$ cat src/rtl/cpu_pkg.sv
// Shared CPU types: condition codes, branch kinds and the NZCV flag struct.
// Used by decode, the ID/EX stage and the EX/MEM stage.
package cpu_pkg;

  typedef enum logic [3:0] {
    COND_EQ = 4'h0,
    COND_NE = 4'h1,
    COND_HS = 4'h2,
    COND_LO = 4'h3,
    COND_MI = 4'h4,
    COND_PL = 4'h5,
    COND_VS = 4'h6,
    COND_VC = 4'h7,
    COND_HI = 4'h8,
    COND_LS = 4'h9,
    COND_GE = 4'hA,
    COND_LT = 4'hB,
    COND_GT = 4'hC,
    COND_LE = 4'hD,
    COND_AL = 4'hE,
    COND_NV = 4'hF
  } cond_e;

  typedef enum logic [1:0] {
    BR_NONE   = 2'd0,
    BR_UNCOND = 2'd1,
    BR_CBZ    = 2'd2,
    BR_BCOND  = 2'd3
  } br_kind_e;

  typedef struct packed {
    logic n;
    logic z;
    logic c;
    logic v;
  } nzcv_t;

endpackage

$ cat src/rtl/cond_eval.sv
// ARM condition-code evaluator: decides whether a B.cond is taken from NZCV.
// Purely combinational; shared by the EX/MEM stage.
module cond_eval
  import cpu_pkg::*;
(
  input  cond_e cond,
  input  nzcv_t nzcv,
  output logic  taken
);

  always_comb begin
    taken = 1'b1;
    case (cond)
      COND_EQ: taken = nzcv.z;
      COND_NE: taken = !nzcv.z;
      COND_HS: taken = nzcv.c;
      COND_LO: taken = !nzcv.c;
      COND_MI: taken = nzcv.n;
      COND_PL: taken = !nzcv.n;
      COND_VS: taken = nzcv.v;
      COND_VC: taken = !nzcv.v;
      COND_HI: taken = nzcv.c && !nzcv.z;
      COND_LS: taken = !nzcv.c || nzcv.z;
      COND_GE: taken = (nzcv.n == nzcv.v);
      COND_LT: taken = (nzcv.n != nzcv.v);
      COND_GT: taken = !nzcv.z && (nzcv.n == nzcv.v);
      COND_LE: taken = nzcv.z || (nzcv.n != nzcv.v);
      default: taken = 1'b1;
    endcase
  end

endmodule

$ cat src/rtl/ex_mem_stage.sv
// EX/MEM pipeline register: carries the ALU result and memory controls into MEM,
// owns the architectural NZCV flags and registers the branch decision.
module ex_mem_stage
  import cpu_pkg::*;
(
  input  logic        clk,
  input  logic        reset,
  input  logic        stall,
  input  logic        flush,
  input  logic        in_valid,
  input  logic [63:0] alu_result,
  input  logic        alu_negative,
  input  logic        alu_zero,
  input  logic        alu_overflow,
  input  logic        alu_carry_out,
  input  logic        set_flags,
  input  logic [1:0]  br_kind,
  input  logic [3:0]  cond,
  input  logic [4:0]  rd,
  input  logic        reg_write,
  input  logic        mem_read,
  input  logic        mem_write,
  input  logic [63:0] store_data,
  output logic        out_valid,
  output logic [63:0] result_q,
  output logic [4:0]  rd_q,
  output logic        reg_write_q,
  output logic        mem_read_q,
  output logic        mem_write_q,
  output logic [63:0] store_data_q,
  output logic [3:0]  flags_q,
  output logic        branch_taken_q
);

  logic        r_valid;
  logic [63:0] r_result;
  logic [4:0]  r_rd;
  logic        r_reg_write;
  logic        r_mem_read;
  logic        r_mem_write;
  logic [63:0] r_store_data;
  nzcv_t       r_flags;
  logic        r_branch_taken;

  logic        w_cond_taken;
  logic        w_branch_decision;
  logic        w_advance;
  logic        w_load;
  br_kind_e    w_br_kind;

  assign w_br_kind = br_kind_e'(br_kind);

  // Flush wins over stall; anything that advances without a live instruction is a bubble.
  assign w_advance = !stall || flush;
  assign w_load    = w_advance && !flush && in_valid;

  // Evaluated against the flags held before this edge, so an instruction never sees its own flag write.
  cond_eval u_cond_eval (
    .cond  (cond_e'(cond)),
    .nzcv  (r_flags),
    .taken (w_cond_taken)
  );

  always_comb begin
    w_branch_decision = 1'b0;
    case (w_br_kind)
      BR_NONE:   w_branch_decision = 1'b0;
      BR_UNCOND: w_branch_decision = 1'b1;
      BR_CBZ:    w_branch_decision = alu_zero;
      BR_BCOND:  w_branch_decision = w_cond_taken;
      default:   w_branch_decision = 1'b0;
    endcase
  end

  always_ff @(posedge clk) begin
    if (reset) begin
      r_valid        <= 1'b0;
      r_result       <= '0;
      r_rd           <= '0;
      r_reg_write    <= 1'b0;
      r_mem_read     <= 1'b0;
      r_mem_write    <= 1'b0;
      r_store_data   <= '0;
      r_flags        <= '0;
      r_branch_taken <= 1'b0;
    end else if (w_load) begin
      r_valid        <= 1'b1;
      r_result       <= alu_result;
      r_rd           <= rd;
      r_reg_write    <= reg_write;
      r_mem_read     <= mem_read;
      r_mem_write    <= mem_write;
      r_store_data   <= store_data;
      r_branch_taken <= w_branch_decision;
      if (set_flags) begin
        r_flags <= '{n: alu_negative, z: alu_zero, c: alu_carry_out, v: alu_overflow};
      end
    end else if (w_advance) begin
      // Bubble: data fields keep their stale contents, only the side-effecting controls drop.
      r_valid        <= 1'b0;
      r_reg_write    <= 1'b0;
      r_mem_read     <= 1'b0;
      r_mem_write    <= 1'b0;
      r_branch_taken <= 1'b0;
    end
  end

  assign out_valid      = r_valid;
  assign result_q       = r_result;
  assign rd_q           = r_rd;
  assign reg_write_q    = r_reg_write;
  assign mem_read_q     = r_mem_read;
  assign mem_write_q    = r_mem_write;
  assign store_data_q   = r_store_data;
  assign flags_q        = r_flags;
  assign branch_taken_q = r_branch_taken;

endmodule

$ cat config.mk
export PLATFORM = asap7
export DESIGN_NAME = ex_mem_stage
export DESIGN_NICKNAME = d
export VERILOG_FILES = /design/src/rtl/cpu_pkg.sv /design/src/rtl/cond_eval.sv /design/src/rtl/ex_mem_stage.sv
export SDC_FILE = /design/constraint.sdc
export NUM_CORES = 1
export LEC_CHECK = 0
export ABC_AREA = 1
export BUFFER_PORTS_ARGS = -buffer_cell BUFx2_ASAP7_75t_R
export CAP_MARGIN = 30
export CELL_PAD_IN_SITES_DETAIL_PLACEMENT = 2
export CELL_PAD_IN_SITES_GLOBAL_PLACEMENT = 2
export CORE_AREA = 1.2 1.2 19.4 19.6
export CORNER = BC
export DETAILED_ROUTE_END_ITERATION = 10
export DIE_AREA = 0 0 20.6 20.8
export PLACE_DENSITY = 0.8
export SETUP_SLACK_MARGIN = 2.0
export SLEW_MARGIN = 10
export SYNTH_ARGS = -nofsm -noshare
export SYNTH_HDL_FRONTEND = slang
export SYNTH_SLANG_ARGS = --single-unit
$ cat constraint.sdc
# times in ps, capacitances in fF
create_clock -name clk -period 138 [get_ports clk]
set_input_delay 27.6 -clock clk [delete_from_list [all_inputs] [get_ports clk]]
set_output_delay 27.6 -clock clk [all_outputs]
set_load 2 [all_outputs]
==> results of run 1 <==
## cells by family after synthesis
family / after synthesis / share of synthesized area [%]
flops: 142 / 48.8
buf+inv: 194 / 13.1
simple gates: 25 / 2.71
xor+xnor: 2 / 0.378
compound gates: 288 / 35.0
## final cells by class
class | count | area share, %
repair buffers | 824 | 42.7
flip-flops and latches | 142 | 26.5
multi-input cells | 315 | 20.7
clock buffers | 25 | 2.87
clock inverters | 7 | 0.373
inverters | 150 | 4.31
well taps | 134 | 2.50
## placed cells by master, fill, tap and decap left out
cell	instances
BUFx2_ASAP7_75t_R	469
INVx5_ASAP7_75t_R	1
XOR2x2_ASAP7_75t_R	1
BUFx4_ASAP7_75t_R	1
NOR2x2_ASAP7_75t_R	1
BUFx10_ASAP7_75t_R	16
DFFHQNx1_ASAP7_75t_R	142
AND3x4_ASAP7_75t_R	1
INVx1_ASAP7_75t_R	140
AOI211x1_ASAP7_75t_R	1
OA21x2_ASAP7_75t_R	267
BUFx4f_ASAP7_75t_R	5
OA211x2_ASAP7_75t_R	4
INVx6_ASAP7_75t_R	1
NOR2x1_ASAP7_75t_R	5
AND2x2_ASAP7_75t_R	6
XNOR2x2_ASAP7_75t_R	1
AOI21x1_ASAP7_75t_R	5
BUFx6f_ASAP7_75t_R	27
INVx3_ASAP7_75t_R	7
AO32x1_ASAP7_75t_R	3
AO21x1_ASAP7_75t_R	2
NAND2x1_ASAP7_75t_R	12
OAI21x1_ASAP7_75t_R	6
BUFx12_ASAP7_75t_R	2
INVx2_ASAP7_75t_R	8
BUFx3_ASAP7_75t_R	329
## critical path, stage by stage, from the launching register on
cell	delay [ps]
DFFHQNx1_ASAP7_75t_R	42
BUFx3_ASAP7_75t_R	19
INVx2_ASAP7_75t_R	6
BUFx6f_ASAP7_75t_R	12
## registers in the layout, indices dropped and copies added (netlist names)
signal / cells
result_q: 64
store_data_q: 64
rd_q: 5
flags_q: 4
branch_taken_q: 1
mem_read_q: 1
mem_write_q: 1
out_valid: 1
reg_write_q: 1
## per-stage QoR
step	cell area [sq um]	util, %	setup WS (ps)
6_report	156	47.6	-32.7
3_5_place_dp	111	33.9	-32.6
2_1_floorplan	84.9	-	-10.2
5_1_grt	156	47.6	-39.6
3_3_place_gp	111	33.9	-30.7
4_1_cts	144	43.8	-32.0
## worst max path at each step
stage | start | end | slack (ps) | cells past startpoint
final | flags_q[3]$_SDFFE_PP0P_ | flags_q[3] | -33 | 3
after global routing | flags_q[3]$_SDFFE_PP0P_ | flags_q[3] | -40 | 3
after CTS | flags_q[2]$_SDFFE_PP0P_ | flags_q[2] | -32 | 3
after detailed placement | stall | result_q[20]$_SDFFE_PP0P_ | -33 | 6
after global placement | stall | result_q[19]$_SDFFE_PP0P_ | -31 | 6
after floorplan | flags_q[0]$_SDFFE_PP0P_ | branch_taken_q$_SDFFE_PP0P_ | -10 | 6
## power by group through the flow
stage,clock [mW],combinational [mW],sequential (mW)
2_1_floorplan,0,0.373,1.72
3_3_place_gp,0,0.616,1.72
3_5_place_dp,0,0.621,1.73
4_1_cts,1.59,0.875,1.68
5_1_grt,1.65,1.06,1.69
6_report,1.59,1.03,1.68
## per-layer routing
layer | up-vias | global-route usage [%] | share of wire (%)
M1 | 3668 | - | -
M6 | 0 | 0 | 0
M7 | - | 0 | 0
M3 | 545 | 23.4 | 55
M4 | 195 | 4.52 | 7.9
M5 | 0 | 3.63 | 5.1
M2 | 5190 | 18.0 | 32
## timing repair
action | in CTS | in global routing
resized for setup | 146 | 8
pin swaps | 1 | 8
hold buffers | 241 | 76
hold endpoints to repair | 141 | 45
setup endpoints to repair | 143 | 143
setup buffers | 87 | 80
==> metrics.txt, run 1 <==
# TYPE chip_impl_metric gauge
chip_impl_info{name="outcome",value="complete, but fails checks"} 1
chip_impl_info{name="failing_checks",value="negative setup slack"} 1
chip_impl_metric{name="number_of_hold_violations_in_the_final_report",unit=""} 0
chip_impl_metric{name="m2_routed_wirelength_after_detailed_routing",unit="microns"} 1410
chip_impl_metric{name="place.detailed.hpwl",unit="microns"} 2100
chip_impl_metric{name="synth-seq-cells",unit=""} 142
chip_impl_metric{name="holdWs",unit="ps"} 3.49
chip_impl_metric{name="report.power.total",unit="mW"} 4.30
chip_impl_metric{name="final_routed_drc_violation_total",unit=""} 0
chip_impl_info{name="min_to",value="mem_read_q$_SDFFE_PP0P_"} 1
chip_impl_info{name="regToRegEndpoint",value="branch_taken_q$_SDFFE_PP0P_"} 1
chip_impl_metric{name="regToRegSetupSlack",unit="ps"} -18
chip_impl_metric{name="syn_nets",unit=""} 803
chip_impl_metric{name="firstDrtPassIters",unit=""} 4
chip_impl_metric{name="fin_worst_skew",unit="ps"} 3.11
chip_impl_metric{name="m4_wirelength",unit="microns"} 343
chip_impl_metric{name="post-synth-top-area-fraction",unit="%"} 48.8
chip_impl_metric{name="irDropWorstVdd",unit="mV"} 11.4
chip_impl_metric{name="max_slew.worst_pin.slew",unit="ps"} 57.1
chip_impl_metric{name="io-pin-count",unit=""} 294
chip_impl_metric{name="grt_usage",unit="%"} 10.3
chip_impl_metric{name="min_period",unit="ps"} 171
chip_impl_metric{name="post_route_cells_drive_above_1_share",unit="%"} 78.4
chip_impl_metric{name="worst_slew_margin_rel",unit="%"} 82.1
chip_impl_info{name="setup.worst_path.class",value="register to output port"} 1
chip_impl_metric{name="grt_pass1_wl",unit="microns"} 5380
chip_impl_info{name="min_from",value="stall"} 1
chip_impl_metric{name="routed_via_density",unit=""} 6.01
chip_impl_metric{name="cts_max_path_buffers",unit=""} 2
chip_impl_metric{name="final_tns_setup",unit="ps"} -2170
chip_impl_info{name="critPathCaptureType",value="output port"} 1
chip_impl_metric{name="die_area",unit="sq um"} 428
chip_impl_metric{name="finish.net_count",unit=""} 1602
chip_impl_metric{name="maxCapViolCount",unit=""} 0
chip_impl_metric{name="worst_hold_path.num_cells",unit=""} 3
chip_impl_info{name="reg2reg_from",value="flags_q[3]$_SDFFE_PP0P_"} 1
chip_impl_metric{name="leakage",unit="nW"} 112
chip_impl_metric{name="area_growth_syn_to_layout",unit="%"} 84.2
chip_impl_metric{name="cts.htree.levels",unit=""} 4
chip_impl_metric{name="totalWireLength",unit="microns"} 4340
chip_impl_metric{name="pwr-share-seq",unit="%"} 39.1
chip_impl_metric{name="multiInputGateArea",unit="sq um"} 32.4
chip_impl_metric{name="cts_sinks",unit=""} 142
chip_impl_metric{name="io_buffers",unit=""} 293
chip_impl_metric{name="timing.final.ws_setup",unit="ps"} -32.7
chip_impl_metric{name="fillers",unit=""} 2324
chip_impl_metric{name="fin_cells",unit=""} 1597
chip_impl_info{name="cts_tree",value="done"} 1
chip_impl_info{name="synth_area_leaders",value="DFFHQNx1_ASAP7_75t_R (49%), OA21x2_ASAP7_75t_R (32%), INVx1_ASAP7_75t_R (7.5%)"} 1
chip_impl_info{name="cell_with_the_most_instances_after_synthesis",value="OA21x2_ASAP7_75t_R"} 1
chip_impl_metric{name="antenna-diode-count",unit=""} 0
chip_impl_info{name="yosys.area.top_type",value="DFFHQNx1_ASAP7_75t_R"} 1
chip_impl_metric{name="switching_share",unit="%"} 25.9
chip_impl_metric{name="path_clk_slew",unit="ps"} 16
chip_impl_metric{name="async_flop_share",unit="%"} 0
chip_impl_metric{name="yosysUniqueCellTypes",unit=""} 22
chip_impl_metric{name="synth_sequential_area_ratio",unit="%"} 48.8
chip_impl_metric{name="cts_inserted_buffers",unit=""} 17
chip_impl_metric{name="core.rowCount",unit=""} 67
chip_impl_info{name="kind_of_start_point_of_the_critical_path",value="register"} 1
chip_impl_metric{name="worst_skew_pair.late_latency",unit="ps"} 64
chip_impl_metric{name="route.detailed.wl_per_inst",unit="microns"} 2.72
chip_impl_metric{name="vias_in_the_first_global_route",unit=""} 9132
chip_impl_metric{name="fin_crit_sh",unit="%"} 124
chip_impl_metric{name="internal-power",unit="mW"} 3.19
chip_impl_metric{name="worstPathMaxFanout",unit=""} 2
chip_impl_metric{name="core_area",unit="sq um"} 328
chip_impl_info{name="rsz0062_at_grt",value="yes"} 1
chip_impl_metric{name="max_freq",unit="MHz"} 5860
chip_impl_metric{name="final-setup-viol-count",unit=""} 143
chip_impl_metric{name="mappedNetlistArea",unit="sq um"} 84.9
chip_impl_metric{name="power_density",unit="nW/um^2"} 27500
chip_impl_metric{name="vias",unit=""} 9598
chip_impl_info{name="ctsRootBufferMaster",value="BUFx4_ASAP7_75t_R"} 1
chip_impl_info{name="netlist_top_cells_count",value="OA21x2_ASAP7_75t_R (267), INVx1_ASAP7_75t_R (146), DFFHQNx1_ASAP7_75t_R (142)"} 1
chip_impl_metric{name="worst-endpoint-required",unit="ps"} 110
chip_impl_metric{name="dp.cells",unit=""} 1083
chip_impl_metric{name="netlist_instances",unit=""} 651
chip_impl_metric{name="post_synth.cell_area_avg",unit="sq um"} 0.130
chip_impl_info{name="dominantRegCellSynth",value="DFFHQNx1_ASAP7_75t_R"} 1
chip_impl_metric{name="die-width",unit="microns"} 20.6
chip_impl_metric{name="die_h",unit="microns"} 20.8
chip_impl_metric{name="reg2reg_depth",unit=""} 7
chip_impl_metric{name="p_comb_share",unit="%"} 23.9
chip_impl_metric{name="yosys_warnings",unit=""} 1
chip_impl_metric{name="m3_wirelength",unit="microns"} 2370
chip_impl_info{name="worst_hold_path_type",value="primary input to register"} 1
chip_impl_metric{name="power.share.clock",unit="%"} 37.0
chip_impl_metric{name="antenna_violating_nets_post_route",unit=""} 0
chip_impl_metric{name="initial_core_util",unit="%"} 25.9
chip_impl_metric{name="sw_power",unit="mW"} 1.11
chip_impl_metric{name="area.sequential",unit="sq um"} 41.4
chip_impl_metric{name="gp_congestion",unit=""} 0.552
chip_impl_metric{name="pin_count_of_the_biggest_net_entering_global_routing",unit=""} 30
chip_impl_metric{name="report.final.slew_viol_count",unit=""} 0
chip_impl_metric{name="worstPathArrival",unit="ps"} 143
chip_impl_metric{name="drt_first_iter_violations",unit=""} 78
chip_impl_metric{name="grt_remaining_overflow",unit=""} 0
(Power assumes the default switching activity.)
==> run 2: changes to the inputs <==
Settings changed: CELL_PAD_IN_SITES_DETAIL_PLACEMENT 2 to unset, CELL_PAD_IN_SITES_GLOBAL_PLACEMENT 2 to unset, CORE_AREA 1.2 1.2 19.4 19.6 to 1.2 1.2 15.2 15.4, DIE_AREA 0 0 20.6 20.8 to 0 0 16.4 16.6, PLACE_DENSITY 0.8 to 0.81.
==> run 2 against run 1 <==
The flow still finishes with violations (negative setup slack); critical path depth did not move; sequential cell count is the same; first-iteration DRC count is 32% higher; combinational power decreased by 9.9%; clock-buffer cell count unchanged; die area fell by 36%; wire length shrank 30%; critical path type unchanged; critical endpoint is now flags_q[2]; largest cell class unchanged; largest power group is now clock.
==> metrics.txt, run 2 (synthesis gave the netlist of run 1 again) <==
# TYPE chip_impl_metric gauge
chip_impl_metric{name="max_freq",unit="MHz"} 6030
chip_impl_metric{name="die_h",unit="microns"} 16.6
chip_impl_metric{name="report.power.total",unit="mW"} 4.43
chip_impl_metric{name="final_routed_drc_violation_total",unit=""} 0
chip_impl_info{name="rsz0062_at_grt",value="yes"} 1
chip_impl_metric{name="worst_skew_pair.late_latency",unit="ps"} 61
chip_impl_metric{name="firstDrtPassIters",unit=""} 4
chip_impl_metric{name="gp_congestion",unit=""} 0.559
chip_impl_metric{name="irDropWorstVdd",unit="mV"} 13.8
chip_impl_metric{name="io-pin-count",unit=""} 294
chip_impl_info{name="worst_hold_path_type",value="primary input to register"} 1
chip_impl_metric{name="totalWireLength",unit="microns"} 3030
chip_impl_metric{name="area_growth_syn_to_layout",unit="%"} 74.7
chip_impl_metric{name="route.detailed.wl_per_inst",unit="microns"} 2.05
chip_impl_metric{name="core_area",unit="sq um"} 196
chip_impl_metric{name="die_area",unit="sq um"} 272
chip_impl_metric{name="final_cell_area",unit="sq um"} 148
chip_impl_metric{name="grt_pass1_wl",unit="microns"} 4070
chip_impl_metric{name="path_clk_slew",unit="ps"} 14
chip_impl_metric{name="report.final.slew_viol_count",unit=""} 0
chip_impl_metric{name="antenna_violating_nets_post_route",unit=""} 0
chip_impl_metric{name="layout.core_utilization",unit="%"} 75.8
chip_impl_metric{name="power_density",unit="nW/um^2"} 29900
chip_impl_info{name="critPathCaptureType",value="output port"} 1
chip_impl_metric{name="cts.htree.levels",unit=""} 4
chip_impl_metric{name="worstPathMaxFanout",unit=""} 2
chip_impl_metric{name="io_buffers",unit=""} 293
chip_impl_metric{name="max_slew.worst_pin.slew",unit="ps"} 58.0
chip_impl_metric{name="finish.net_count",unit=""} 1511
chip_impl_metric{name="post_route_cells_drive_above_1_share",unit="%"} 76.9
chip_impl_info{name="setup.worst_path.class",value="register to output port"} 1
chip_impl_metric{name="maxCapViolCount",unit=""} 0
chip_impl_metric{name="fin_worst_skew",unit="ps"} 0.363
chip_impl_metric{name="vias_in_the_first_global_route",unit=""} 8297
chip_impl_metric{name="fin_crit_sh",unit="%"} 120
chip_impl_metric{name="pin_count_of_the_biggest_net_entering_global_routing",unit=""} 45
chip_impl_info{name="layout_commonest_cell",value="BUFx2_ASAP7_75t_R"} 1
chip_impl_info{name="mostFrequentLayoutCells",value="BUFx2_ASAP7_75t_R (435), BUFx3_ASAP7_75t_R (289), OA21x2_ASAP7_75t_R (267), DFFHQNx1_ASAP7_75t_R (142), INVx1_ASAP7_75t_R (140)"} 1
chip_impl_metric{name="cts_max_path_buffers",unit=""} 2
chip_impl_metric{name="grt_remaining_overflow",unit=""} 0
chip_impl_metric{name="final-setup-viol-count",unit=""} 143
chip_impl_metric{name="die-width",unit="microns"} 16.4
chip_impl_metric{name="worst-endpoint-required",unit="ps"} 110
chip_impl_info{name="kind_of_start_point_of_the_critical_path",value="register"} 1
chip_impl_metric{name="placed_area",unit="sq um"} 109
chip_impl_metric{name="core.rowCount",unit=""} 52
chip_impl_info{name="cts_tree",value="done"} 1
chip_impl_metric{name="number_of_hold_violations_in_the_final_report",unit=""} 0
chip_impl_metric{name="initial_core_util",unit="%"} 43.4
chip_impl_metric{name="dp_worst_setup_slack",unit="ps"} -27.6
chip_impl_info{name="ctsRootBufferMaster",value="BUFx4_ASAP7_75t_R"} 1
chip_impl_metric{name="leakage",unit="nW"} 106
chip_impl_info{name="failing_checks",value="negative setup slack"} 1
chip_impl_metric{name="vias",unit=""} 9134
chip_impl_metric{name="cts_sinks",unit=""} 142
chip_impl_info{name="outcome",value="complete, but fails checks"} 1
chip_impl_metric{name="antenna-diode-count",unit=""} 0
chip_impl_metric{name="min_period",unit="ps"} 166
chip_impl_metric{name="holdWs",unit="ps"} 3.07
chip_impl_metric{name="routed_via_density",unit=""} 6.19
chip_impl_metric{name="worstPathArrival",unit="ps"} 138
chip_impl_metric{name="fillers",unit=""} 743
chip_impl_metric{name="timing.final.ws_setup",unit="ps"} -27.7
chip_impl_metric{name="cts_inserted_buffers",unit=""} 17
chip_impl_metric{name="worst_slew_margin_rel",unit="%"} 81.9
chip_impl_metric{name="drt_first_iter_violations",unit=""} 103
chip_impl_metric{name="place.detailed.hpwl",unit="microns"} 1650
chip_impl_metric{name="grt_usage",unit="%"} 11.6
[run 2: cell type report]
cell class                 instances  area [sq um]  area share [%]
multi-input combinational        315          32.3            21.8
timing repair buffer             733          58.7            39.6
sequential                       142          41.4            27.9
inverter                         150          6.72            4.53
clock inverter                     7         0.700           0.472
tap                              104          3.03            2.05
clock buffer                      25          5.37            3.62
[run 2: worst paths after layout]
check,startpoint,endpoint,slack [ps],cells past startpoint
worst max-delay path,flags_q[2]$_SDFFE_PP0P_,flags_q[2],-28,3
worst min-delay path,alu_result[49],result_q[49]$_SDFFE_PP0P_,3,4
worst max register to register,flags_q[0]$_SDFFE_PP0P_,branch_taken_q$_SDFFE_PP0P_,-11,7
worst min register to register,branch_taken_q$_SDFFE_PP0P_,branch_taken_q$_SDFFE_PP0P_,50,3
[run 2: worst max-delay path, cell delays in order, from the launching register on]
cell and delay (ps):
DFFHQNx1_ASAP7_75t_R 40, BUFx3_ASAP7_75t_R 17, INVx2_ASAP7_75t_R 6, BUFx3_ASAP7_75t_R 14
[run 2: repair_timing]
item / in CTS / in global routing
hold buffers: 228 / 55
pin swaps: 0 / 5
gates resized for setup: 146 / 2
setup buffers: 62 / 61
endpoints found under the setup margin: 143 / 143
endpoints found under the hold margin: 141 / 27
[run 2: per-stage QoR]
stage          instances  TNS, ps
2_1_floorplan        651    -10.2
3_3_place_gp        1039    -2968
3_5_place_dp        1039    -3255
4_1_cts             1361    -1862
5_1_grt             1476    -2584
6_report            1476    -1789
[run 2: where the power goes]
| group | internal [mW] | total [mW] | switching, mW |
|---|---|---|---|
| clock | 1.13 | 1.82 | 0.685 |
| combinational | 0.571 | 0.928 | 0.357 |
| sequential | 1.66 | 1.68 | 0.0246 |
[run 2: layer usage]
metal	wire length [microns]	track usage, %	vias up
M1	-	-	3486
M3	1570	24.4	741
M7	0	0	-
M2	884	22.1	4709
M5	165	4.48	0
M4	408	5.50	198
M6	0	0	0
==> run 3: changes to the inputs <==
Settings changed: GPL_TIMING_DRIVEN set to 0.
==> run 3 against run 2 <==
The flow still finishes with violations (negative setup slack); sequential cell count unchanged; clock-buffer cell count down 4; wire length up 1.3%; clock skew up 0.60 ps; utilization up 0.18 points; design area up 0.24%; clock power down 8%; total power down 3.1%; hold slack better by 0.067 ps; critical path type unchanged; largest cell class unchanged.
==> metrics.txt, run 3 (synthesis gave the netlist of run 1 again) <==
# TYPE chip_impl_metric gauge
chip_impl_info{name="outcome",value="complete, but fails checks"} 1
chip_impl_info{name="failing_checks",value="negative setup slack"} 1
chip_impl_info{name="setup.worst_path.class",value="register to output port"} 1
chip_impl_metric{name="final-setup-viol-count",unit=""} 143
chip_impl_info{name="cp-endpoint",value="result_q[36]"} 1
chip_impl_metric{name="post_route_cells_drive_above_1_share",unit="%"} 76.7
chip_impl_metric{name="firstDrtPassIters",unit=""} 4
chip_impl_metric{name="routed_via_density",unit=""} 6.14
chip_impl_info{name="worst_setup_path_startpoint",value="result_q[36]$_SDFFE_PP0P_"} 1
chip_impl_metric{name="cts.htree.levels",unit=""} 4
chip_impl_info{name="worst_hold_path_type",value="primary input to register"} 1
chip_impl_metric{name="cts_max_path_buffers",unit=""} 2
chip_impl_info{name="ctsRootBufferMaster",value="BUFx4_ASAP7_75t_R"} 1
chip_impl_metric{name="leakage",unit="nW"} 105
chip_impl_metric{name="pin_count_of_the_biggest_net_entering_global_routing",unit=""} 17
chip_impl_info{name="layout_commonest_cell",value="BUFx2_ASAP7_75t_R"} 1
chip_impl_metric{name="place.detailed.hpwl",unit="microns"} 1710
chip_impl_metric{name="gp_congestion",unit=""} 0.551
chip_impl_metric{name="worst-endpoint-required",unit="ps"} 110
chip_impl_metric{name="totalWireLength",unit="microns"} 3070
chip_impl_metric{name="worst_slew_margin_rel",unit="%"} 83.2
chip_impl_metric{name="irDropWorstVdd",unit="mV"} 11.9
chip_impl_metric{name="layout.core_utilization",unit="%"} 76.0
chip_impl_metric{name="route.detailed.wl_per_inst",unit="microns"} 2.07
chip_impl_metric{name="report.power.total",unit="mW"} 4.29
chip_impl_metric{name="finish.net_count",unit=""} 1519
chip_impl_info{name="mostFrequentLayoutCells",value="BUFx2_ASAP7_75t_R (464), OA21x2_ASAP7_75t_R (267), BUFx3_ASAP7_75t_R (262), INVx1_ASAP7_75t_R (145), DFFHQNx1_ASAP7_75t_R (141)"} 1
chip_impl_info{name="cts_tree",value="done"} 1
chip_impl_metric{name="grt_pass1_wl",unit="microns"} 4140
chip_impl_metric{name="final_cell_area",unit="sq um"} 149
chip_impl_metric{name="maxCapViolCount",unit=""} 0
chip_impl_metric{name="antenna-diode-count",unit=""} 0
chip_impl_metric{name="die-width",unit="microns"} 16.4
chip_impl_metric{name="core_area",unit="sq um"} 196
chip_impl_info{name="rsz0062_at_grt",value="yes"} 1
chip_impl_metric{name="vias_in_the_first_global_route",unit=""} 8116
chip_impl_metric{name="worstPathMaxFanout",unit=""} 2
chip_impl_metric{name="die_h",unit="microns"} 16.6
chip_impl_metric{name="min_period",unit="ps"} 158
chip_impl_metric{name="worstPathArrival",unit="ps"} 131
chip_impl_metric{name="holdWs",unit="ps"} 3.14
chip_impl_metric{name="final_routed_drc_violation_total",unit=""} 0
chip_impl_metric{name="core.rowCount",unit=""} 52
chip_impl_metric{name="placed_area",unit="sq um"} 109
chip_impl_metric{name="power_density",unit="nW/um^2"} 28900
chip_impl_metric{name="number_of_hold_violations_in_the_final_report",unit=""} 0
chip_impl_metric{name="max_freq",unit="MHz"} 6320
chip_impl_metric{name="area_growth_syn_to_layout",unit="%"} 75.1
chip_impl_metric{name="drt_first_iter_violations",unit=""} 77
chip_impl_metric{name="antenna_violating_nets_post_route",unit=""} 0
chip_impl_metric{name="cts_inserted_buffers",unit=""} 17
chip_impl_metric{name="vias",unit=""} 9111
chip_impl_info{name="regToRegEndpoint",value="branch_taken_q$_SDFFE_PP0P_"} 1
chip_impl_metric{name="regToRegSetupSlack",unit="ps"} -16
chip_impl_info{name="reg2reg_from",value="flags_q[0]$_SDFFE_PP0P_"} 1
chip_impl_metric{name="io-pin-count",unit=""} 294
chip_impl_metric{name="final_tns_setup",unit="ps"} -1827
chip_impl_info{name="critPathCaptureType",value="output port"} 1
chip_impl_metric{name="cts_sinks",unit=""} 142
chip_impl_metric{name="timing.final.ws_setup",unit="ps"} -20.1
chip_impl_metric{name="max_slew.worst_pin.slew",unit="ps"} 53.9
chip_impl_metric{name="initial_core_util",unit="%"} 43.4
chip_impl_info{name="kind_of_start_point_of_the_critical_path",value="register"} 1
chip_impl_metric{name="io_buffers",unit=""} 293
chip_impl_metric{name="fin_worst_skew",unit="ps"} 0.964
chip_impl_metric{name="report.final.slew_viol_count",unit=""} 0
chip_impl_metric{name="grt_usage",unit="%"} 12.0
chip_impl_metric{name="fin_crit_sh",unit="%"} 115
chip_impl_metric{name="worst_skew_pair.late_latency",unit="ps"} 61
chip_impl_metric{name="dp.cells",unit=""} 1048
chip_impl_metric{name="dp_worst_setup_slack",unit="ps"} -34.6
chip_impl_metric{name="path_clk_slew",unit="ps"} 14
chip_impl_metric{name="die_area",unit="sq um"} 272
chip_impl_metric{name="fin_cells",unit=""} 1484
chip_impl_metric{name="grt_remaining_overflow",unit=""} 0
chip_impl_metric{name="reg2reg_depth",unit=""} 7
-- run 3: changes by cell type in the layout (fill, tap and decap cells not counted), sizes merged --
cell     before  now
BUF         758  762
CKINVDC       0    3
INV         157  158
-- run 3: routing by layer --
metal	up-vias	wire length [microns]	GRT usage [%]
M6	0	0	0
M1	3502	-	-
M3	688	1590	25.5
M5	0	180	4.57
M4	196	367	5.38
M7	-	0	0
M2	4725	924	22.6
-- run 3: worst min path at each step --
stage                   startpoint                       endpoint  slack (ps)  cells after the start
floorplan                    reset    branch_taken_q$_SDFFE_PP0P_          22                      1
global placement             reset    branch_taken_q$_SDFFE_PP0P_          36                      2
detailed placement           reset    branch_taken_q$_SDFFE_PP0P_          36                      2
CTS                 store_data[20]  store_data_q[20]$_SDFFE_PP0P_         -20                      2
global route        alu_result[39]      result_q[39]$_SDFFE_PP0P_        -0.1                      4
finish              alu_result[16]      result_q[16]$_SDFFE_PP0P_           3                      4
-- run 3: area by class of cell --
cell class	count	area, sq um
Sequential cell	142	41.4
Timing Repair Buffer	697	54.5
Multi-Input combinational cell	315	32.3
Buffer	44	4.49
Clock inverter	11	1.74
Inverter	150	6.65
Tap cell	104	3.03
Fill cell	743	47.0
Clock buffer	21	4.39
-- run 3: critical path, cell delays in order (launching register included) --
cell                  delay (ps)
DFFHQNx1_ASAP7_75t_R          40
INVx1_ASAP7_75t_R             11
BUFx3_ASAP7_75t_R             16
-- run 3: timing repair --
item | 4_1_cts | 5_1_grt
endpoints found under the setup margin | 143 | 143
hold endpoints to repair | 141 | 30
setup buffers | 58 | 55
hold buffers | 228 | 63
gates resized for setup | 143 | 1
pin swaps | 1 | 0
-- run 3: where the power goes --
group / total (mW) / leakage [nW] / internal [mW] / switching (mW)
clock: 1.68 / 5.09 / 0.954 / 0.731
sequential: 1.68 / 23.2 / 1.66 / 0.0254
combinational: 0.923 / 76.6 / 0.566 / 0.356
